The PDK used here is IHP SG13G2 with a modified .lib file: the timing, capacitance and power values were changed, while the .lef, .gds and wire RC files are unchanged. All results below are for the modified .lib, and differ from what the original PDK gives.

## config.mk

```make
export PLATFORM = ihp-sg13g2
export DESIGN_NAME = bus_slave_flat
export DESIGN_NICKNAME = d
export VERILOG_FILES = /design/src/rtl/bus_slave_if.sv /design/src/rtl/bus_slave.sv /design/src/flat_wrapper.sv
export SDC_FILE = /design/constraint.sdc
export NUM_CORES = 1
export LEC_CHECK = 0
export BUFFER_PORTS_ARGS = -buffer_cell sg13g2_buf_2
export CAP_MARGIN = 20
export CORE_ASPECT_RATIO = 1.4
export CORE_UTILIZATION = 45
export CTS_BUF_LIST = sg13g2_buf_8
export DETAILED_ROUTE_END_ITERATION = 7
export GPL_TIMING_DRIVEN = 0
export LIB_FILES = /design/modified/sg13g2_stdcell_typ_1p20V_25C.lib
export PLACE_DENSITY = 0.79
export SLEW_MARGIN = 0
export SYNTH_ARGS = -nofsm -noshare
export SYNTH_HDL_FRONTEND = slang
export SYNTH_SLANG_ARGS = --single-unit
```

## constraint.sdc

```tcl
create_clock -name clk -period 1.1 [get_ports clk]
set_clock_uncertainty 0.2 [all_clocks]
set_input_delay 0.11 -clock clk [delete_from_list [all_inputs] [get_ports clk]]
set_output_delay 0.11 -clock clk [all_outputs]
set_load 0.03 [all_outputs]
```

## src/rtl/bus_slave_if.sv

```systemverilog
// bus_slave_if: request/acknowledge bundle between a bus master and bus_slave.
// master drives req/we/addr/wdata; slave returns rdata/ack/err and both counters.
interface bus_slave_if #(
    parameter int ADDR_W = 2,
    parameter int DATA_W = 2,
    parameter int CNT_W  = 8
) ();
    logic              req;
    logic              we;
    logic [ADDR_W-1:0] addr;
    logic [DATA_W-1:0] wdata;
    logic [DATA_W-1:0] rdata;
    logic              ack;
    logic              err;
    logic [CNT_W-1:0]  wr_count;
    logic [CNT_W-1:0]  rd_count;

    modport master (
        output req, we, addr, wdata,
        input  rdata, ack, err, wr_count, rd_count
    );

    modport slave (
        input  req, we, addr, wdata,
        output rdata, ack, err, wr_count, rd_count
    );
endinterface

```

## src/rtl/bus_slave.sv

```systemverilog
// bus_slave: register-file responder with programmable wait states and
// saturating write/read counters. Ports: clk, rst (sync, active high), bus (slave).
module bus_slave #(
    parameter int ADDR_W      = 2,
    parameter int DATA_W      = 2,
    parameter int DEPTH       = 3,
    parameter int WAIT_CYCLES = 1,
    parameter int CNT_W       = 8
) (
    input  logic        clk,
    input  logic        rst,
    bus_slave_if.slave  bus
);

    typedef enum logic [1:0] {IDLE, WAIT, RESP} state_t;

    localparam logic [3:0]      WAIT_L  = 4'(WAIT_CYCLES);
    localparam logic [ADDR_W:0] DEPTH_L = (ADDR_W+1)'(DEPTH);

    state_t state, state_nxt;

    logic [3:0]        wcnt;
    logic              lat_we;
    logic [ADDR_W-1:0] lat_addr;
    logic [DATA_W-1:0] lat_wdata;
    logic [DATA_W-1:0] mem [DEPTH];

    logic [DATA_W-1:0] rdata_q;
    logic              ack_q;
    logic              err_q;
    logic [CNT_W-1:0]  wr_q;
    logic [CNT_W-1:0]  rd_q;

    logic              c_we;
    logic [ADDR_W-1:0] c_addr;
    logic [DATA_W-1:0] c_wdata;
    logic              c_map;
    logic              commit;

    // With zero wait states the response edge is also the capture edge,
    // so the live bus fields are used in IDLE and the latched copies after.
    always_comb begin
        c_we    = lat_we;
        c_addr  = lat_addr;
        c_wdata = lat_wdata;
        if (state == IDLE) begin
            c_we    = bus.we;
            c_addr  = bus.addr;
            c_wdata = bus.wdata;
        end
        c_map = ({1'b0, c_addr} < DEPTH_L);
    end

    always_comb begin
        state_nxt = state;
        unique case (state)
            IDLE: begin
                if (bus.req)
                    state_nxt = (WAIT_L != 4'd0) ? WAIT : RESP;
            end
            WAIT: begin
                if (wcnt <= 4'd1)
                    state_nxt = RESP;
            end
            RESP:    state_nxt = IDLE;
            default: state_nxt = IDLE;
        endcase
    end

    assign commit = (state_nxt == RESP);

    always_ff @(posedge clk) begin
        if (rst)
            state <= IDLE;
        else
            state <= state_nxt;
    end

    always_ff @(posedge clk) begin
        if (rst) begin
            wcnt      <= '0;
            lat_we    <= 1'b0;
            lat_addr  <= '0;
            lat_wdata <= '0;
            rdata_q   <= '0;
            ack_q     <= 1'b0;
            err_q     <= 1'b0;
            wr_q      <= '0;
            rd_q      <= '0;
            for (int i = 0; i < DEPTH; i++)
                mem[i] <= '0;
        end else begin
            ack_q <= commit;
            err_q <= commit && !c_map;

            if (state == IDLE && bus.req) begin
                lat_we    <= bus.we;
                lat_addr  <= bus.addr;
                lat_wdata <= bus.wdata;
                wcnt      <= WAIT_L;
            end else if (state == WAIT && wcnt != 4'd0) begin
                wcnt <= wcnt - 4'd1;
            end

            if (commit) begin
                if (c_we) begin
                    if (c_map) begin
                        mem[c_addr] <= c_wdata;
                        if (wr_q != '1)
                            wr_q <= wr_q + 1'b1;
                    end
                end else begin
                    rdata_q <= c_map ? mem[c_addr] : '0;
                    if (c_map && rd_q != '1)
                        rd_q <= rd_q + 1'b1;
                end
            end
        end
    end

    assign bus.rdata    = rdata_q;
    assign bus.ack      = ack_q;
    assign bus.err      = err_q;
    assign bus.wr_count = wr_q;
    assign bus.rd_count = rd_q;

endmodule

```

## src/flat_wrapper.sv

```systemverilog
// flat-port wrapper written by rule: the top's interface ports become plain ports
module bus_slave_flat 
#(
    parameter int ADDR_W      = 2,
    parameter int DATA_W      = 2,
    parameter int DEPTH       = 3,
    parameter int WAIT_CYCLES = 1,
    parameter int CNT_W       = 8
)
  (clk, rst, bus_req, bus_we, bus_addr, bus_wdata, bus_rdata, bus_ack, bus_err, bus_wr_count, bus_rd_count);
  bus_slave_if #(.ADDR_W(ADDR_W), .DATA_W(DATA_W), .CNT_W(CNT_W)) bus_i ();
  input  logic clk;
  input  logic rst;
  input wire logic [$bits(bus_i.req)-1:0] bus_req;
  input wire logic [$bits(bus_i.we)-1:0] bus_we;
  input wire logic [$bits(bus_i.addr)-1:0] bus_addr;
  input wire logic [$bits(bus_i.wdata)-1:0] bus_wdata;
  output wire logic [$bits(bus_i.rdata)-1:0] bus_rdata;
  output wire logic [$bits(bus_i.ack)-1:0] bus_ack;
  output wire logic [$bits(bus_i.err)-1:0] bus_err;
  output wire logic [$bits(bus_i.wr_count)-1:0] bus_wr_count;
  output wire logic [$bits(bus_i.rd_count)-1:0] bus_rd_count;
  assign bus_i.req = bus_req;
  assign bus_i.we = bus_we;
  assign bus_i.addr = bus_addr;
  assign bus_i.wdata = bus_wdata;
  assign bus_rdata = bus_i.rdata;
  assign bus_ack = bus_i.ack;
  assign bus_err = bus_i.err;
  assign bus_wr_count = bus_i.wr_count;
  assign bus_rd_count = bus_i.rd_count;
  bus_slave #(.ADDR_W(ADDR_W), .DATA_W(DATA_W), .DEPTH(DEPTH), .WAIT_CYCLES(WAIT_CYCLES), .CNT_W(CNT_W)) u_core (.clk(clk), .rst(rst), .bus(bus_i));
endmodule
```

## ihp-sg13g2_excerpts/config.mk

```make
# Some lines of ihp-sg13g2/config.mk
# A value set with ?= is a default, which the design's own settings replace.
export DONT_USE_CELLS += \
sg13g2_lgcp_1 \
sg13g2_sighold \
sg13g2_slgcp_1 \
sg13g2_dfrbp_2
export IO_PLACER_V ?= Metal2
export IO_PLACER_H ?= Metal3
export CORE_MARGIN ?= 17.5
export PLACE_DENSITY ?= 0.65
export MIN_ROUTING_LAYER    ?= Metal2
export MAX_ROUTING_LAYER    ?= Metal5
```

## ihp-sg13g2_excerpts/tech.lef

```lef
# Some lines of ihp-sg13g2/lef/sg13g2_tech.lef
LAYER Metal1
  TYPE ROUTING ;
  DIRECTION HORIZONTAL ;
  PITCH 0.42 ;
  WIDTH 0.16 ;
END Metal1
LAYER Metal2
  TYPE ROUTING ;
  DIRECTION VERTICAL ;
  PITCH 0.48 ;
  WIDTH 0.20 ;
END Metal2
LAYER Metal3
  TYPE ROUTING ;
  DIRECTION HORIZONTAL ;
  PITCH 0.42 ;
  WIDTH 0.20 ;
END Metal3
LAYER Metal4
  TYPE ROUTING ;
  DIRECTION VERTICAL ;
  PITCH 0.48 ;
  WIDTH 0.20 ;
END Metal4
LAYER Metal5
  TYPE ROUTING ;
  DIRECTION HORIZONTAL ;
  PITCH 0.42 ;
  WIDTH 0.20 ;
END Metal5
# Some lines of ihp-sg13g2/lef/sg13g2_stdcell.lef
SITE CoreSite
  CLASS CORE ;
  SIZE 0.48 BY 3.78 ;
END CoreSite
```

## ihp-sg13g2_excerpts/setRC.tcl

```tcl
# Some lines of ihp-sg13g2/setRC.tcl
# Resistance in kohm and capacitance in pF, per um of wire. Final timing uses extracted values instead.
set_layer_rc -layer Metal2 -resistance 2.53519E-03 -capacitance 1.69121E-04
set_layer_rc -layer Metal3 -resistance 1.54329E-03 -capacitance 1.82832E-04
set_layer_rc -layer Metal4 -resistance 6.31424E-04 -capacitance 1.66454E-04
set_layer_rc -layer Metal5 -resistance 6.84051E-04 -capacitance 8.57431E-05
set_wire_rc -signal -resistance 2.07259E-03 -capacitance 1.73072E-04
set_wire_rc -clock -resistance 2.48603E-03 -capacitance 1.44812E-04
```

## ihp-sg13g2_excerpts/modified/cells.lib

```liberty
/* modified .lib: these are not the original PDK's values */
/* An excerpt, not the whole library; the values are the modified ones that the flow read. It holds,
   for a selection of cell families, the type with the most total area after synthesis of run 1.
   Some cells of the worst setup path after synthesis of run 1 are included. Delay tables are given
   for some arcs of that path, cut to the rows and columns near its slews and loads. Of an arc's
   conditions, only those that set its delay on the path are kept. Further tables are examples, with
   their first few index points only. Other cells, attributes and tables are omitted. */
/* /design/modified/sg13g2_stdcell_typ_1p20V_25C.lib (modified) */
library (sg13g2_stdcell_typ_1p20V_25C) {
  delay_model : table_lookup;
  capacitive_load_unit (1,pf);
  leakage_power_unit : "1pW";
  time_unit : "1ns";
  voltage_unit : "1V";
  input_threshold_pct_fall : 50;
  input_threshold_pct_rise : 50;
  nom_voltage : 1.2;
  output_threshold_pct_fall : 50;
  output_threshold_pct_rise : 50;
  slew_lower_threshold_pct_fall : 20;
  slew_lower_threshold_pct_rise : 20;
  slew_upper_threshold_pct_fall : 80;
  slew_upper_threshold_pct_rise : 80;
  power_lut_template (POWER_7x7ds1) {
    variable_1 : input_transition_time;
    variable_2 : total_output_net_capacitance;
  }
  lu_table_template (TIMING_DELAY_7x7ds1) {
    variable_1 : input_net_transition;
    variable_2 : total_output_net_capacitance;
  }
  power_lut_template (passive_POWER_7x1ds1) {
    variable_1 : input_transition_time;
  }
  cell (sg13g2_a21oi_1) {
    area : 9.072;
    cell_leakage_power : 114.477;
    pin (Y) {
      direction : "output";
      function : "!((A1*A2)+B1)";
    }
    pin (A1) {
      direction : "input";
      capacitance : 0.002381;
    }
    pin (A2) {
      direction : "input";
      capacitance : 0.0024091;
    }
    pin (B1) {
      direction : "input";
      capacitance : 0.00227385;
    }
  }
  cell (sg13g2_a221oi_1) {
    area : 14.5152;
    pin (Y) {
      direction : "output";
      function : "!((A1*A2)+(B1*B2)+C1)";
      timing () {
        related_pin : "B1";
        timing_sense : negative_unate;
        timing_type : combinational;
        when : "(A1 * !A2 * B2 * !C1)";
        cell_rise (TIMING_DELAY_7x7ds1) {
          index_1 ("0.0186, 0.0966, 0.174");
          index_2 ("0.001, 0.0234");
          values ( \
            "0.109751, 0.340667", \
            "0.140421, 0.374842", \
            "0.162824, 0.404705" \
          );
        }
      }
    }
    pin (A1) {
      direction : "input";
      capacitance : 0.00234357;
    }
    pin (A2) {
      direction : "input";
      capacitance : 0.00237195;
    }
    pin (B1) {
      direction : "input";
      capacitance : 0.00231038;
    }
    pin (B2) {
      direction : "input";
      capacitance : 0.00238627;
    }
    pin (C1) {
      direction : "input";
      capacitance : 0.00225616;
    }
  }
  cell (sg13g2_and4_1) {
    area : 14.5152;
    cell_leakage_power : 185.329;
    pin (X) {
      direction : "output";
      function : "(A*B*C*D)";
      timing () {
        related_pin : "A";
        timing_sense : positive_unate;
        timing_type : combinational;
        cell_rise (TIMING_DELAY_7x7ds1) {
          index_1 ("0.0186, 0.0966, 0.174");
          index_2 ("0.001, 0.0234, 0.039");
          values ( \
            "0.0682698, 0.11799, 0.145331", \
            "0.086316, 0.136448, 0.16374", \
            "0.101055, 0.151737, 0.179211" \
          );
        }
      }
    }
    pin (A) {
      direction : "input";
      capacitance : 0.00194321;
    }
    pin (B) {
      direction : "input";
      capacitance : 0.00204655;
    }
    pin (C) {
      direction : "input";
      capacitance : 0.00204278;
    }
    pin (D) {
      direction : "input";
      capacitance : 0.0020493;
    }
  }
  cell (sg13g2_buf_4) {
    area : 14.5152;
    cell_leakage_power : 539.766;
    pin (X) {
      direction : "output";
      function : "A";
      timing () {
        related_pin : "A";
        timing_sense : positive_unate;
        timing_type : combinational;
        cell_rise (TIMING_DELAY_7x7ds1) {
          index_1 ("0.0186, 0.0966");
          index_2 ("0.001, 0.0936");
          values ( \
            "0.0708627, 0.146472", \
            "0.112562, 0.189354" \
          );
        }
      }
    }
    pin (A) {
      direction : "input";
      capacitance : 0.00307278;
    }
  }
  cell (sg13g2_dfrbpq_1) {
    area : 48.9888;
    cell_leakage_power : 413.518;
    pin (Q) {
      direction : "output";
      function : "IQ";
      timing () {
        related_pin : "CLK";
        timing_sense : non_unate;
        timing_type : rising_edge;
        cell_fall (TIMING_DELAY_7x7ds1) {
          index_1 ("0.0186, 0.0966");
          index_2 ("0.039, 0.0648");
          values ( \
            "0.173049, 0.21361", \
            "0.199938, 0.240478" \
          );
        }
      }
    }
    pin (CLK) {
      direction : "input";
      capacitance : 0.00288047;
      internal_power () {
        rise_power (passive_POWER_7x1ds1) {
          index_1 ("0.0186, 0.0966");
          values ( \
            "0.0121515, 0.0117266" \
          );
        }
      }
    }
    pin (D) {
      direction : "input";
      capacitance : 0.0014764;
    }
    pin (RESET_B) {
      direction : "input";
      capacitance : 0.00529013;
    }
    ff (IQ,IQN) {
      clear : "RESET_B'";
      clocked_on : "CLK";
      next_state : "D";
    }
  }
  cell (sg13g2_inv_1) {
    area : 5.4432;
    cell_leakage_power : 99.5451;
    pin (Y) {
      direction : "output";
      function : "!(A)";
      timing () {
        related_pin : "A";
        timing_sense : negative_unate;
        timing_type : combinational;
        cell_rise (TIMING_DELAY_7x7ds1) {
          index_1 ("0.0186, 0.0966");
          index_2 ("0.001, 0.0234, 0.039");
          values ( \
            "0.0230325, 0.0950845, 0.143513", \
            "0.0446134, 0.142664, 0.193023" \
          );
        }
      }
    }
    pin (A) {
      direction : "input";
      capacitance : 0.00223661;
    }
  }
  cell (sg13g2_mux2_1) {
    area : 18.144;
    cell_leakage_power : 209.388;
    pin (X) {
      direction : "output";
      function : "(!S*A0)+(S*A1)";
      timing () {
        related_pin : "S";
        timing_sense : positive_unate;
        timing_type : combinational;
        when : "(!A0 * A1)";
        cell_fall (TIMING_DELAY_7x7ds1) {
          index_1 ("0.0186, 0.0966");
          index_2 ("0.001, 0.0234, 0.039");
          values ( \
            "0.0898317, 0.144505, 0.174454", \
            "0.115138, 0.170001, 0.200257" \
          );
        }
      }
      timing () {
        related_pin : "S";
        timing_sense : negative_unate;
        timing_type : combinational;
        when : "(A0 * !A1)";
        cell_fall (TIMING_DELAY_7x7ds1) {
          index_1 ("0.0186, 0.0966");
          index_2 ("0.001, 0.0234");
          values ( \
            "0.115044, 0.169888", \
            "0.142753, 0.197538" \
          );
        }
      }
      internal_power () {
        related_pin : "S";
        rise_power (POWER_7x7ds1) {
          index_1 ("0.0186, 0.0966, 0.174");
          index_2 ("0.001, 0.0234");
          values ( \
            "0.0121629, 0.0126729", \
            "0.0120405, 0.0125246", \
            "0.0119987, 0.0123879" \
          );
        }
      }
    }
    pin (A0) {
      direction : "input";
      capacitance : 0.00241908;
    }
    pin (A1) {
      direction : "input";
      capacitance : 0.00250961;
    }
    pin (S) {
      direction : "input";
      capacitance : 0.00439377;
    }
  }
  cell (sg13g2_nand2_1) {
    area : 7.2576;
    cell_leakage_power : 112.119;
    pin (Y) {
      direction : "output";
      function : "!(A*B)";
      timing () {
        related_pin : "A";
        timing_sense : negative_unate;
        timing_type : combinational;
        cell_rise (TIMING_DELAY_7x7ds1) {
          index_1 ("0.0186, 0.0966");
          index_2 ("0.001, 0.0234");
          values ( \
            "0.0213549, 0.0816487", \
            "0.0410833, 0.121742" \
          );
        }
      }
    }
    pin (A) {
      direction : "input";
      capacitance : 0.00242418;
    }
    pin (B) {
      direction : "input";
      capacitance : 0.00250162;
    }
  }
  cell (sg13g2_nor2_1) {
    area : 7.2576;
    pin (Y) {
      direction : "output";
      function : "!(A+B)";
      timing () {
        related_pin : "B";
        timing_sense : negative_unate;
        timing_type : combinational;
        cell_rise (TIMING_DELAY_7x7ds1) {
          index_1 ("0.0186, 0.0966, 0.174");
          index_2 ("0.001, 0.0234");
          values ( \
            "0.0223295, 0.105767", \
            "0.0367405, 0.128008", \
            "0.0445247, 0.148963" \
          );
        }
      }
    }
    pin (A) {
      direction : "input";
      capacitance : 0.00270621;
    }
    pin (B) {
      direction : "input";
      capacitance : 0.00259796;
    }
  }
  cell (sg13g2_nor2b_1) {
    area : 9.072;
    cell_leakage_power : 233.162;
    pin (Y) {
      direction : "output";
      function : "!(A+!B_N)";
      internal_power () {
        related_pin : "B_N";
        rise_power (POWER_7x7ds1) {
          index_1 ("0.0186, 0.0966, 0.174");
          index_2 ("0.001, 0.0234, 0.039");
          values ( \
            "0.00567559, 0.00589316, 0.00587763", \
            "0.00554599, 0.00582448, 0.00594634", \
            "0.00550261, 0.0057584, 0.00576728" \
          );
        }
      }
    }
    pin (A) {
      direction : "input";
      capacitance : 0.0026019;
    }
    pin (B_N) {
      direction : "input";
      capacitance : 0.00201668;
    }
  }
  cell (sg13g2_nor3_1) {
    area : 9.072;
    pin (Y) {
      direction : "output";
      function : "!(A+B+C)";
      timing () {
        related_pin : "B";
        timing_sense : negative_unate;
        timing_type : combinational;
        cell_fall (TIMING_DELAY_7x7ds1) {
          index_1 ("0.0186, 0.0966, 0.174");
          index_2 ("0.001, 0.0234");
          values ( \
            "0.0172369, 0.0483907", \
            "0.0349841, 0.0777514", \
            "0.0449732, 0.0999842" \
          );
        }
      }
    }
    pin (A) {
      direction : "input";
      capacitance : 0.00267977;
    }
    pin (B) {
      direction : "input";
      capacitance : 0.00268981;
    }
    pin (C) {
      direction : "input";
      capacitance : 0.0025799;
    }
  }
  cell (sg13g2_o21ai_1) {
    area : 9.072;
    cell_leakage_power : 222.886;
    pin (Y) {
      direction : "output";
      function : "!((A1+A2)*B1)";
      timing () {
        related_pin : "A1";
        timing_sense : negative_unate;
        timing_type : combinational;
        cell_rise (TIMING_DELAY_7x7ds1) {
          index_1 ("0.0186, 0.0966");
          index_2 ("0.001, 0.0234, 0.039");
          values ( \
            "0.0494627, 0.165484, 0.244928", \
            "0.0705577, 0.189464, 0.269117" \
          );
        }
      }
    }
    pin (A1) {
      direction : "input";
      capacitance : 0.00360756;
    }
    pin (A2) {
      direction : "input";
      capacitance : 0.00357444;
    }
    pin (B1) {
      direction : "input";
      capacitance : 0.0034343;
    }
  }
  cell (sg13g2_or3_1) {
    area : 12.7008;
    cell_leakage_power : 114.608;
    pin (X) {
      direction : "output";
      function : "(A+B+C)";
      timing () {
        related_pin : "A";
        timing_sense : positive_unate;
        timing_type : combinational;
        cell_rise (TIMING_DELAY_7x7ds1) {
          index_1 ("0.0186, 0.0966, 0.174");
          index_2 ("0.001, 0.0234, 0.039");
          values ( \
            "0.0471262, 0.0965038, 0.128412", \
            "0.0769727, 0.126638, 0.158517", \
            "0.0972645, 0.147727, 0.179579" \
          );
        }
      }
    }
    pin (A) {
      direction : "input";
      capacitance : 0.00194567;
    }
    pin (B) {
      direction : "input";
      capacitance : 0.00189572;
    }
    pin (C) {
      direction : "input";
      capacitance : 0.00180231;
    }
  }
  cell (sg13g2_tiehi) {
    area : 7.2576;
    cell_leakage_power : 78.3892;
    pin (L_HI) {
      direction : "output";
      function : "1";
    }
  }
  cell (sg13g2_xor2_1) {
    area : 14.5152;
    cell_leakage_power : 214.388;
    pin (X) {
      direction : "output";
      function : "(A^B)";
      timing () {
        related_pin : "A";
        timing_sense : non_unate;
        timing_type : combinational;
        cell_rise (TIMING_DELAY_7x7ds1) {
          index_1 ("0.0186, 0.0966");
          index_2 ("0.001, 0.0234");
          values ( \
            "0.0616625, 0.2002", \
            "0.0917066, 0.234955" \
          );
        }
      }
    }
    pin (A) {
      direction : "input";
      capacitance : 0.00528565;
    }
    pin (B) {
      direction : "input";
      capacitance : 0.00472476;
    }
  }
}
```

Results with the modified .lib:
* Cells and area after synthesis of run 1, for the excerpt's cell types
Instances and area:
- dfrbpq_1 | count 36, total area 1763.6 µm²
- mux2_1 | count 15, total area 272.2 µm²
- nor2b_1 | count 19, total area 172.4 µm²
- nor3_1 | count 15, total area 136.1 µm²
- a21oi_1 | count 14, total area 127.0 µm²
- nor2_1 | count 15, total area 108.9 µm²
- nand2_1 | count 13, total area 94.3 µm²
- and4_1 | count 5, total area 72.6 µm²
- inv_1 | count 10, total area 54.4 µm²
- o21ai_1 | count 5, total area 45.4 µm²
- a221oi_1 | count 3, total area 43.5 µm²
- buf_4 | count 3, total area 43.5 µm²
- xor2_1 | count 2, total area 29.0 µm²
- or3_1 | count 2, total area 25.4 µm²
- tiehi | count 1, total area 7.3 µm²
- other types (13) | count 40, total area 413.7 µm²
- total | count 198, total area 3409.3 µm²

* Slew, load and delay along the worst setup path after synthesis of run 1
OpenSTA, ideal clock, no wires.
Start of the path: path kind register to register, clock arrival at the launching flip-flop 0.0000 ns
Arcs:
- dfrbpq_1 | pins CLK -> Q, edges rise -> fall, slew at the input 0.0000 ns, fanout 5, output load 0.0406 pF, arc delay 0.1692 ns, arrival at the output 0.1692 ns
- nor2_1 | pins B -> Y, edges fall -> rise, slew at the input 0.0922 ns, fanout 2, output load 0.0076 pF, arc delay 0.0628 ns, arrival at the output 0.2320 ns
- buf_4 | pins A -> X, edges rise -> rise, slew at the input 0.0582 ns, fanout 10, output load 0.0352 pF, arc delay 0.1202 ns, arrival at the output 0.3521 ns
- mux2_1 | pins S -> X, edges rise -> fall, slew at the input 0.0528 ns, fanout 4, output load 0.0134 pF, arc delay 0.1576 ns, arrival at the output 0.5098 ns
- mux2_1 | pins S -> X, edges fall -> fall, slew at the input 0.0535 ns, fanout 1, output load 0.0023 pF, arc delay 0.1044 ns, arrival at the output 0.6141 ns
- a221oi_1 | pins B1 -> Y, edges fall -> rise, slew at the input 0.0276 ns, fanout 1, output load 0.0027 pF, arc delay 0.1306 ns, arrival at the output 0.7448 ns
- nor3_1 | pins B -> Y, edges rise -> fall, slew at the input 0.1198 ns, fanout 1, output load 0.0015 pF, arc delay 0.0390 ns, arrival at the output 0.7838 ns
End of the path: arrival 0.7838 ns, data required time 0.8152 ns, path slack 0.0314 ns

Results with the modified .lib:
==> summary.txt, run 1 <==
Outcome
  – Status: finished with violations
  – Failing checks: hold timing, setup timing

Finish
  – Filler instances: 348
  – Antenna Cells: 0
  – Multi-input logic area: 1530 µm²
  – Synthesis-to-finish area growth: 35.5%
  – Share of cells above drive strength 1: 0.181
  – Final #Nets: 315
  – Final Instance Area: 4620 µm²
  – Register Area: 1770 µm²

Routing
  – Iter 0 DRT Violations: 116
  – # DRC: 0
  – Vias per inst: 5.46
  – Drt first pass iters: 4
  – Avg WL per Cell: 20.7 µm
  – Vias: 1,688
  – Wirelength, routed: 6410 µm
  – Number of antenna-violating nets in the routed design: 0

Clocking
  – CTS tree: done
  – Clock sink count: 36
  – Hold Buf Count CTS: 14
  – Clock root buffer: buf_8
  – Worst-path clk slew: 30 ps
  – Inserted Clock Buffers: 9
  – H-tree Lvls: 3
  – Longest Clk Path Bufs: 2
  – Skew-Pair Late Insertion Delay: 160 ps

Placement
  – Post-DP HPWL: 4270 µm
  – Number of I/O port buffers: 26
  – Area post-placement: 3940 µm²
  – Setup slack at placement: -151 ps
  – Gpl congestion: 0.466

Synth
  – Synth Cell Area: 3410 µm²
  – Synth Area per Inst: 17.2 µm²
  – Synth cell count leaders: 36 x dfrbpq_1, 19 x nor2b_1, 15 x mux2_1, 15 x nor2_1, 15 x nor3_1
  – Synth top area cells: dfrbpq_1 52%, mux2_1 8.0%, nor2b_1 5.1%, nor3_1 4.0%, a21oi_1 3.7%
  – Post-Syn Instances: 198
  – Count leader, synth: dfrbpq_1
  – Largest area contributor in the netlist: dfrbpq_1
  – Synthesis-stage register bit count: 36
  – Post-synth top flop: dfrbpq_1
  – Seq/Total Area, Yosys: 0.517
  – Ys Warns: 2
  – Cell variety after synth: 28
  – Share of the synthesized area in the top cell type: 0.517

Floorplan
  – Row cnt: 26
  – I/O pin count: 28
  – Starting Density: 0.475
  – Total die area: 15,000 µm²
  – Die W: 109 µm
  – Tapcells: 0
  – Chip height: 138 µm
  – Core Area: 7170 µm²

STA
  – Fin. Hold Viols: 5
  – Worst setup margin: -5.16 ps
  – Fmax: 905 MHz
  – Tmin final: 1110 ps
  – Final setup viols: 2
  – Least-Margin Pin Slew: 200 ps
  – Slew HR: 0.920
  – Fin. max-slew vios: 0
  – Max-fanout violation count: 0
  – RSZ-0062 raised after global routing: yes
  – Final period utilization: 1.00
  – Final hold slack: -104 ps

Power and ir drop
  – Part of the power in combinational logic: 0.075
  – Seq pwr share: 0.621
  – P per Cell Area: 700 nW/µm²
  – Sw Ratio: 0.148
  – Net switching power figure: 478 µW
  – Share of total power in the clock network: 0.304
  – Pleak: 254 nW
  – Pint: 2.75 mW
  – IR Drop Worst-Case VDD: 0.00442 V

GRT
  – Number of antenna violations at the first check in global routing: 0
  – Largest net degree at the start of global routing: 9
  – Global-route wire length before repair: 9820 µm
  – Vias in the first global route: 1,575
  – Gr ovfl total: 0
  – GRT Overall Usage: 0.0592

Job
  – Max Cap Viol: 0

Worst setup path
  – Setup crit end kind: flop
  – Arr. time, crit path: 980 ps
  – Worst-path maximum fanout: 4
  – Worst Setup Start Kind: flop
  – Setup CP Type: reg -> reg
  – Worst Path Required: 980 ps

Min path
  – Hold/Removal Path Class: in -> reg
[cell usage in the layout (no fill, tap or decap), types with 3 or more instances in the layout]
cell / count
tiehi: 36
dfrbpq_1: 31
buf_2: 28
buf_1: 24
nor2b_1: 19
a21oi_1: 14
inv_1: 14
mux2_1: 14
nor3_1: 14
dlygate4sd3_1: 14
nand2_1: 13
nor2_1: 13
buf_8: 11
nand3_1: 10
and2_1: 6
nand4_1: 6
and4_1: 5
o21ai_1: 5
dfrbpq_2: 5
and3_1: 4
nor2_2: 3
nand2b_1: 3
a221oi_1: 3
[state kept, by name, summed over array words and instances (netlist names)]
name,flops
u_core.bus.rd_count,8
u_core.bus.wr_count,8
u_core.mem,6
u_core.wcnt,4
u_core.bus.rdata,2
u_core.lat_addr,2
u_core.lat_wdata,2
u_core.state,2
u_core.bus.err,1
u_core.lat_we,1
[cells by family after synthesis]
kind of cell / Yosys count / share of synthesized area
buf+inv: 17 / 0.0378
mux: 16 / 0.0857
xor+xnor: 3 / 0.0128
simple gates: 102 / 0.277
compound gates: 23 / 0.0676
flops: 36 / 0.517
other cells: 1 / 0.00213
[worst max-delay path, cell delays in order, from the launching register on]
cell and delay (ps):
dfrbpq_2 140, nor2_2 50, buf_8 80, buf_16 60, buf_1 70, buf_1 90
buf_1 90, mux2_1 150, mux2_1 100
[final cells by class]
type	instances	share of cell area
tie	36	0.0566
buffer	6	0.0149
clock buffer	9	0.0460
clock inverter	4	0.00471
timing repair buffer	64	0.150
multi-input combinational	144	0.332
inverter	10	0.0118
sequential	36	0.384
[per-stage QoR]
step                      utilization  total power [mW]  setup TNS (ps)  std cells
after floorplan                     -              2.15               0        233
after detailed placement        0.549              2.19            -942        264
after global routing            0.644              3.33            -322        309
final                           0.644              3.23           -7.36        309
after global placement          0.544              2.19           -40.7        259
after CTS                       0.623              3.22           -3.80        293
[what timing repair did]
| action | 4_1_cts | 5_1_grt |
|---|---|---|
| hold endpoints to repair | 18 | 4 |
| cloned | 0 | 0 |
| pin swaps | 5 | 9 |
| setup buffers | 2 | 17 |
| resized for setup | 12 | 7 |
| endpoints found under the setup margin | 20 | 16 |
[final timing paths]
check / from / to / slack (ps) / cells after the start
max reg2reg: u_core.state[1]$_SDFF_PP0_ / u_core.mem[0][1]$_SDFFCE_PN0P_ / -5 / 8
min reg2reg: u_core.mem[2][0]$_SDFFCE_PN0P_ / u_core.mem[2][0]$_SDFFCE_PN0P_ / 0 / 2
max: u_core.state[1]$_SDFF_PP0_ / u_core.mem[0][1]$_SDFFCE_PN0P_ / -5 / 8
min: rst / u_core.state[1]$_SDFF_PP0_ / -100 / 2
[per-layer routing]
layer,share of wire,global-route usage,wire length (µm)
Metal5,0,0,0
Metal2,0.59,0.173,3780
Metal4,0.032,0,204
Metal3,0.38,0.0775,2430
[power groups by stage]
stage | clock network, mW | logic [mW] | registers, mW
after detailed placement | 0 | 0.172 | 2.02
after floorplan | 0 | 0.117 | 2.03
after CTS | 0.999 | 0.210 | 2.01
after global placement | 0 | 0.167 | 2.02
final | 0.982 | 0.243 | 2.01
after global routing | 1.06 | 0.265 | 2.01
(Power assumes the default switching activity.)
==> run 2, diff against run 1 <==
--- a/config.mk
+++ b/config.mk
@@ -5,15 +5,18 @@
 export SDC_FILE = /design/constraint.sdc
 export NUM_CORES = 1
 export LEC_CHECK = 0
+export ABC_AREA = 1
 export BUFFER_PORTS_ARGS = -buffer_cell sg13g2_buf_2
-export CAP_MARGIN = 20
+export CAP_MARGIN = 0
+export CELL_PAD_IN_SITES_DETAIL_PLACEMENT = 0
+export CELL_PAD_IN_SITES_GLOBAL_PLACEMENT = 1
 export CORE_ASPECT_RATIO = 1.4
-export CORE_UTILIZATION = 45
+export CORE_UTILIZATION = 41
 export CTS_BUF_LIST = sg13g2_buf_8
 export DETAILED_ROUTE_END_ITERATION = 7
 export GPL_TIMING_DRIVEN = 0
 export LIB_FILES = /design/modified/sg13g2_stdcell_typ_1p20V_25C.lib
-export PLACE_DENSITY = 0.79
+export PLACE_DENSITY = 0.89
 export SLEW_MARGIN = 0
 export SYNTH_ARGS = -nofsm -noshare
 export SYNTH_HDL_FRONTEND = slang
Results with the modified .lib:
==> summary.txt, run 2 <==
Worst setup path
  – Arr. time, crit path: 930 ps (was 980 ps)
  – RR Endpoint: u_core.mem[2][0]$_SDFFCE_PN0P_ (was u_core.mem[0][1]$_SDFFCE_PN0P_)
  – Slowest CP cell: dfrbpq_2 (was mux2_1)
  – Setup CP Type: reg -> reg (unchanged)
  – CP delay by family, top: simple AND/OR/NAND/NOR gates (was buffers and inverters)
  – Worst-path cell chain: buf_2, nor3_1, nor2_2, nand2_2, nand2_2, buf_8, buf_8, nor4_1, nor2_1, inv_2 (was nor2_2, buf_8, buf_16, buf_1, buf_1, buf_1, mux2_1, mux2_1)
  – Worst Setup Start Kind: flop (unchanged)
  – Critical Path Stages: 10 (was 8)
  – Crit path buf inv count: 4 (was 5)
  – Slowest cell delay on critical path: 150 ps (about the same)
  – R2r worst-path depth: 10 (was 8)
  – Worst-path maximum fanout: 8 (was 4)
  – Setup crit end kind: flop (unchanged)
  – Reg2Reg Setup Slack: 50 ps (was -5 ps)
  – Worst Path Required: 980 ps (about the same)
  – Crit path launch: u_core.state[1]$_SDFF_PP0_ (unchanged)
  – Worst r2r src: u_core.state[1]$_SDFF_PP0_ (unchanged)

STA
  – Slew HR: 0.923 (was 0.920)
  – Final hold slack: -56.3 ps (was -104 ps)
  – Final setup viols: 0 (was 2)
  – Setup TNS: 0 ps (was -7.36 ps)
  – Fin. Hold Viols: 1 (was 5)
  – Fin. max-slew vios: 0 (unchanged)
  – Max-fanout violation count: 0 (unchanged)
  – Least-Margin Pin Slew: 194 ps (was 200 ps)
  – Final period utilization: 0.952 (was 1.00)
  – Tmin final: 1050 ps (was 1110 ps)
  – Fmax: 955 MHz (was 905 MHz)

Clocking
  – H-tree Lvls: 3 (unchanged)
  – Longest Clk Path Bufs: 2 (unchanged)
  – Clock root buffer: buf_8 (unchanged)
  – Clock sink count: 36 (unchanged)
  – Inserted Clock Buffers: 9 (unchanged)
  – CTS tree: done (unchanged)
  – Worst-path clk slew: 30 ps (about the same)
  – Skew-Pair Late Insertion Delay: 160 ps (about the same)
  – Hold Buf Count CTS: 7 (was 14)

Power and ir drop
  – Total Power: 3.22 mW (was 3.23 mW)
  – P per Cell Area: 675 nW/µm² (was 700 nW/µm²)
  – Pleak: 359 nW (was 254 nW)
  – IR Drop Worst-Case VDD: 0.00641 V (was 0.00442 V)

Min path
  – Hold Crit Start: bus_req (was rst)
  – Hold EP: u_core.state[0]$_SDFF_PP0_ (was u_core.state[1]$_SDFF_PP0_)
  – Hold/Removal Path Class: in -> reg (unchanged)
  – WHS Path Cells: 3 (was 2)

Routing
  – WL Metal2: 3870 µm (was 3780 µm)
  – Top routing layer used: Metal4 (unchanged)
  – Metal3 wire len: 2590 µm (was 2430 µm)
  – Drt first pass iters: 4 (unchanged)
  – Wirelength, routed: 6610 µm (was 6410 µm)
  – # DRC: 0 (unchanged)
  – Iter 0 DRT Violations: 86 (was 116)
  – Metal4 routed WL: 152 µm (was 204 µm)
  – Vias per inst: 4.98 (was 5.46)
  – Vias: 1,837 (was 1,688)
  – Number of antenna-violating nets in the routed design: 0 (unchanged)
  – Avg WL per Cell: 17.9 µm (was 20.7 µm)

GRT
  – Vias in the first global route: 1,801 (was 1,575)
  – Global-route wire length before repair: 10,600 µm (was 9820 µm)
  – Number of antenna violations at the first check in global routing: 0 (unchanged)
  – Gr ovfl total: 0 (unchanged)
  – GRT Overall Usage: 0.0563 (was 0.0592)
  – Largest net degree at the start of global routing: 9 (unchanged)

Placement
  – Placed cell count: 338 (was 264)
  – Number of I/O port buffers: 26 (unchanged)
  – Gpl congestion: 0.487 (was 0.466)
  – Post-DP HPWL: 4820 µm (was 4270 µm)
  – Area post-placement: 4270 µm² (was 3940 µm²)

Job
  – Max Cap Viol: 0 (unchanged)

Finish
  – Final non-filler cell total: 369 (was 309)
  – Post-layout util: 0.543 (was 0.644)
  – Final Instance Area: 4780 µm² (was 4620 µm²)
  – Most common cell after layout, fill and taps aside: nor2_1 (was tiehi)
  – Final #Nets: 375 (was 315)
  – Antenna Cells: 0 (unchanged)
  – Most frequent cells in the layout: 69 x nor2_1, 45 x inv_1, 36 x tiehi (was 36 x tiehi, 31 x dfrbpq_1, 28 x buf_2)
  – Share of cells above drive strength 1: 0.198 (was 0.181)
  – Synthesis-to-finish area growth: 28.1% (was 35.5%)

Floorplan
  – Chip height: 148 µm (was 138 µm)
  – Tapcells: 0 (unchanged)
  – Row cnt: 29 (was 26)
  – I/O pin count: 28 (unchanged)
  – Total die area: 17,100 µm² (was 15,000 µm²)
  – Starting Density: 0.424 (was 0.475)
  – Core Area: 8790 µm² (was 7170 µm²)
  – Die W: 116 µm (was 109 µm)

Synth
  – Synth cell count leaders: 69 x nor2_1, 41 x inv_1, 36 x dfrbpq_1, 23 x nor3_1, 13 x nand2_1 (was 36 x dfrbpq_1, 19 x nor2b_1, 15 x mux2_1, 15 x nor2_1, 15 x nor3_1)
  – Ys Warns: 2 (unchanged)
  – Synth Area per Inst: 13.8 µm² (was 17.2 µm²)
  – Synth top area cells: dfrbpq_1 47%, nor2_1 13%, inv_1 6.0%, nor3_1 5.6%, nor4_1 3.2% (was dfrbpq_1 52%, mux2_1 8.0%, nor2b_1 5.1%, nor3_1 4.0%, a21oi_1 3.7%)
  – Synthesis-stage register bit count: 36 (unchanged)
  – Post-Syn Instances: 270 (was 198)
  – Post-synth top flop: dfrbpq_1 (unchanged)
  – Cell variety after synth: 21 (was 28)
  – Largest area contributor in the netlist: dfrbpq_1 (unchanged)
  – Count leader, synth: nor2_1 (was dfrbpq_1)
  – Synth Cell Area: 3730 µm² (was 3410 µm²)
  – Seq/Total Area, Yosys: 0.473 (was 0.517)
  – Share of the synthesized area in the top cell type: 0.473 (was 0.517)

Outcome
  – Failing checks: hold timing (was hold timing, setup timing)
  – Status: finished with violations (unchanged)
-- run 2: cell types whose count changed in the layout (fill, tap and decap cells not counted), moves of 6 or more --
cell           change
a21oi_1            -6
buf_1              -7
dlygate4sd3_1      -7
inv_1             +31
mux2_1            -14
nand2_2            +8
nand4_1            -6
nor2_1            +56
nor2_2             +6
nor2b_1           -10
nor3_1             +9
nor4_1            +10
-- run 2: worst max path at each step --
stage                                                to
floorplan                u_core.mem[2][0]$_SDFFCE_PN0P_
global placement         u_core.mem[2][0]$_SDFFCE_PN0P_
detailed placement  u_core.bus.wr_count[5]$_SDFFE_PP0P_
CTS                 u_core.bus.wr_count[5]$_SDFFE_PP0P_
global route        u_core.bus.wr_count[4]$_SDFFE_PP0P_
finish                   u_core.mem[2][0]$_SDFFCE_PN0P_
-- run 2: cells by family (layout without fill, tap and decap cells) --
| group | Yosys count | after routing | synth area share |
|---|---|---|---|
| other | 1 | 36 | 0.00195 |
| DFF | 36 | 36 | 0.473 |
| xor gates and xnor gates | 6 | 6 | 0.0234 |
| AOI/OAI and AO/OA | 15 | 15 | 0.0365 |
| and+or+nand+nor | 162 | 162 | 0.383 |
| buffers and inverters | 50 | 114 | 0.0818 |
-- run 2: repair_timing --
item / 4_1_cts / 5_1_grt
gates resized for setup: 7 / 9
endpoints found under the hold margin: 9 / 1
pin swaps: 1 / 5
setup endpoints to repair: 18 / 23
setup buffers: 1 / 10
-- run 2: final cells by class --
class                   instances  area (µm²)
inverters                      45         252
tie cells                      36         261
multi-input cells             183        1670
plain buffers                   5        52.6
flip-flops and latches         36        1770
clock inverters                 4        21.8
clock buffers                   9         212
fillers                       542        4010
repair buffers                 51         539
-- run 2: worst min-delay path, delay by kind of cell --
kind / cells / cell delay [ps]
compound gates: 1 / 70
buf+inv: 1 / 60
simple gates: 1 / 40
-- run 2: layer usage --
layer / vias up / GRT usage
Metal4: 0 / 0
Metal2: 767 / 0.159
Metal1: 1040 / -
Metal3: 30 / 0.0784
Metal5: - / 0
-- run 2: stage by stage --
| stage | hold WS, ps | setup slack, ps |
|---|---|---|
| finish | -56.3 | 53.1 |
| global route | -62.3 | -7.39 |
| CTS | -67.4 | -1.11 |
| detailed placement | 2.42 | -203 |
| global placement | -0.754 | 76.6 |
| floorplan | -9.76 | 139 |
-- run 2: power breakdown --
part	switching, mW	internal (mW)
sequential	0.0123	1.99
clock	0.354	0.630
combinational	0.134	0.0986
total	0.501	2.72
==> run 3, diff against run 2 <==
--- a/config.mk
+++ b/config.mk
@@ -11,12 +11,12 @@
 export CELL_PAD_IN_SITES_DETAIL_PLACEMENT = 0
 export CELL_PAD_IN_SITES_GLOBAL_PLACEMENT = 1
 export CORE_ASPECT_RATIO = 1.4
-export CORE_UTILIZATION = 41
+export CORE_UTILIZATION = 35
 export CTS_BUF_LIST = sg13g2_buf_8
 export DETAILED_ROUTE_END_ITERATION = 7
 export GPL_TIMING_DRIVEN = 0
 export LIB_FILES = /design/modified/sg13g2_stdcell_typ_1p20V_25C.lib
-export PLACE_DENSITY = 0.89
+export PLACE_DENSITY = 0.79
 export SLEW_MARGIN = 0
 export SYNTH_ARGS = -nofsm -noshare
 export SYNTH_HDL_FRONTEND = slang
Results with the modified .lib:
==> summary.txt, run 3 (synthesis gave the netlist of run 2 again) <==
Outcome
  – Status: finished with violations (unchanged)
  – Failing checks: hold timing (unchanged)

Placement
  – Post-DP HPWL: 4970 µm (was 4820 µm)
  – Number of I/O port buffers: 26 (unchanged)
  – Area post-placement: 4270 µm² (unchanged)
  – Gpl congestion: 0.474 (was 0.487)
  – Placed cell count: 338 (unchanged)
  – Setup slack at placement: -206 ps (was -203 ps)

Clocking
  – Hold Buf Count CTS: 7 (unchanged)
  – Clock sink count: 36 (unchanged)
  – Inserted Clock Buffers: 9 (unchanged)
  – H-tree Lvls: 3 (unchanged)
  – Skew-Pair Late Insertion Delay: 160 ps (about the same)
  – Clock root buffer: buf_8 (unchanged)
  – Longest Clk Path Bufs: 2 (unchanged)
  – Worst-path clk slew: 30 ps (about the same)
  – CTS tree: done (unchanged)

Finish
  – Final Instance Area: 4740 µm² (was 4780 µm²)
  – Antenna Cells: 0 (unchanged)
  – Final non-filler cell total: 364 (was 369)
  – Post-layout util: 0.466 (was 0.543)
  – Share of cells above drive strength 1: 0.203 (was 0.198)
  – Synthesis-to-finish area growth: 27.2% (was 28.1%)
  – Most common cell after layout, fill and taps aside: nor2_1 (unchanged)
  – Most frequent cells in the layout: 67 x nor2_1, 44 x inv_1, 36 x tiehi (was 69 x nor2_1, 45 x inv_1, 36 x tiehi)
  – Final #Nets: 370 (was 375)

STA
  – Tmin final: 1020 ps (was 1050 ps)
  – Fin. max-slew vios: 0 (unchanged)
  – Final setup viols: 0 (unchanged)
  – Max-fanout violation count: 0 (unchanged)
  – Fin. Hold Viols: 1 (unchanged)
  – Slew HR: 0.907 (was 0.923)
  – Setup TNS: 0 ps (unchanged)
  – Final period utilization: 0.930 (was 0.952)
  – Worst setup margin: 76.7 ps (was 53.1 ps)
  – Fmax: 977 MHz (was 955 MHz)
  – Least-Margin Pin Slew: 234 ps (was 194 ps)
  – Final hold slack: -61.4 ps (was -56.3 ps)

Worst setup path
  – Most used cell along the critical path: nor2b_1
  – Worst-path cell chain: nand2_2, nor3_2, nand3_1, buf_1, nor3_1, nor2b_1, nor2b_1 (was buf_2, nor3_1, nor2_2, nand2_2, nand2_2, buf_8, buf_8, nor4_1, nor2_1, inv_2)
  – Setup crit end kind: flop (unchanged)
  – Worst Path Required: 980 ps (about the same)
  – Worst Setup Start Kind: flop (unchanged)
  – Setup CP Type: reg -> reg (unchanged)
  – Reg2Reg Setup Slack: 80 ps (was 50 ps)
  – Worst-path maximum fanout: 5 (was 8)
  – Slowest cell delay on critical path: 160 ps (was 150 ps)
  – Slowest CP cell: dfrbpq_1 (was dfrbpq_2)
  – Arr. time, crit path: 910 ps (was 930 ps)

Floorplan
  – Core Area: 10,200 µm² (was 8790 µm²)
  – I/O pin count: 28 (unchanged)
  – Die W: 122 µm (was 116 µm)
  – Row cnt: 31 (was 29)
  – Total die area: 19,200 µm² (was 17,100 µm²)
  – Chip height: 157 µm (was 148 µm)
  – Tapcells: 0 (unchanged)
  – Starting Density: 0.366 (was 0.424)

Routing
  – # DRC: 0 (unchanged)
  – Drt first pass iters: 4 (unchanged)
  – Vias per inst: 4.99 (was 4.98)
  – Wirelength, routed: 6530 µm (was 6610 µm)
  – Number of antenna-violating nets in the routed design: 0 (unchanged)
  – Iter 0 DRT Violations: 96 (was 86)
  – Avg WL per Cell: 17.9 µm (about the same)
  – Vias: 1,816 (was 1,837)

GRT
  – GRT Overall Usage: 0.0511 (was 0.0563)
  – Gr ovfl total: 0 (unchanged)
  – Largest net degree at the start of global routing: 9 (unchanged)
  – Vias in the first global route: 1,863 (was 1,801)
  – Number of antenna violations at the first check in global routing: 0 (unchanged)
  – Global-route wire length before repair: 10,800 µm (was 10,600 µm)

Power and ir drop
  – IR Drop Worst-Case VDD: 0.00659 V (was 0.00641 V)
  – Pleak: 485 nW (was 359 nW)
  – Total Power: 3.21 mW (was 3.22 mW)
  – P per Cell Area: 677 nW/µm² (was 675 nW/µm²)

Job
  – Max Cap Viol: 0 (unchanged)

Min path
  – Hold/Removal Path Class: in -> reg (unchanged)
[run 3: cell types whose count changed in the layout (fill, tap and decap cells not counted), moves of 2 or more]
cell,previous run,this run
nand2_1,11,13
nand2_2,8,6
buf_1,17,13
nor2_1,69,67
nor2_2,9,11
[run 3: metal layers]
layer / global-route usage / part of all wire / wire (µm) / up-vias
Metal1: - / - / - / 1026
Metal2: 0.135 / 0.57 / 3750 / 770
Metal3: 0.0740 / 0.40 / 2640 / 20
Metal4: 0.00121 / 0.021 / 136 / 0
Metal5: 0 / 0 / 0 / -
[run 3: critical path, delay by kind of cell, from the launching register on]
kind	cells	cell delay, ps
flops	1	160
simple gates	6	460
buf+inv	1	110
[run 3: final timing paths]
path	from	end	cells after the start
setup / recovery	u_core.bus.wr_count[0]$_SDFFE_PP0P_	u_core.bus.wr_count[6]$_SDFFE_PP0P_	7
hold reg to reg	u_core.bus.rd_count[7]$_SDFFE_PP0P_	u_core.bus.rd_count[7]$_SDFFE_PP0P_	2
setup reg to reg	u_core.bus.wr_count[0]$_SDFFE_PP0P_	u_core.bus.wr_count[6]$_SDFFE_PP0P_	7
hold / removal	bus_req	u_core.state[0]$_SDFF_PP0_	3
[run 3: where the power goes]
part           internal [mW]  total, mW  switching (mW)
combinational         0.0902      0.220           0.129
clock                  0.630      0.985           0.354
sequential              1.99       2.01          0.0117
[run 3: cell type report]
cell class	count	area (µm²)
fill	625	5440
sequential	36	1770
multi-input combinational	183	1680
timing repair buffer	46	492
tie	36	261
inverter	45	254
clock buffer	9	212
buffer	5	52.6
clock inverter	4	21.8
[run 3: timing repair]
item | 4_1_cts | 5_1_grt
setup buffers | 1 | 5
setup endpoints to repair | 20 | 24
pin swaps | 1 | 4
endpoints found under the hold margin | 9 | 1
resized for setup | 8 | 9
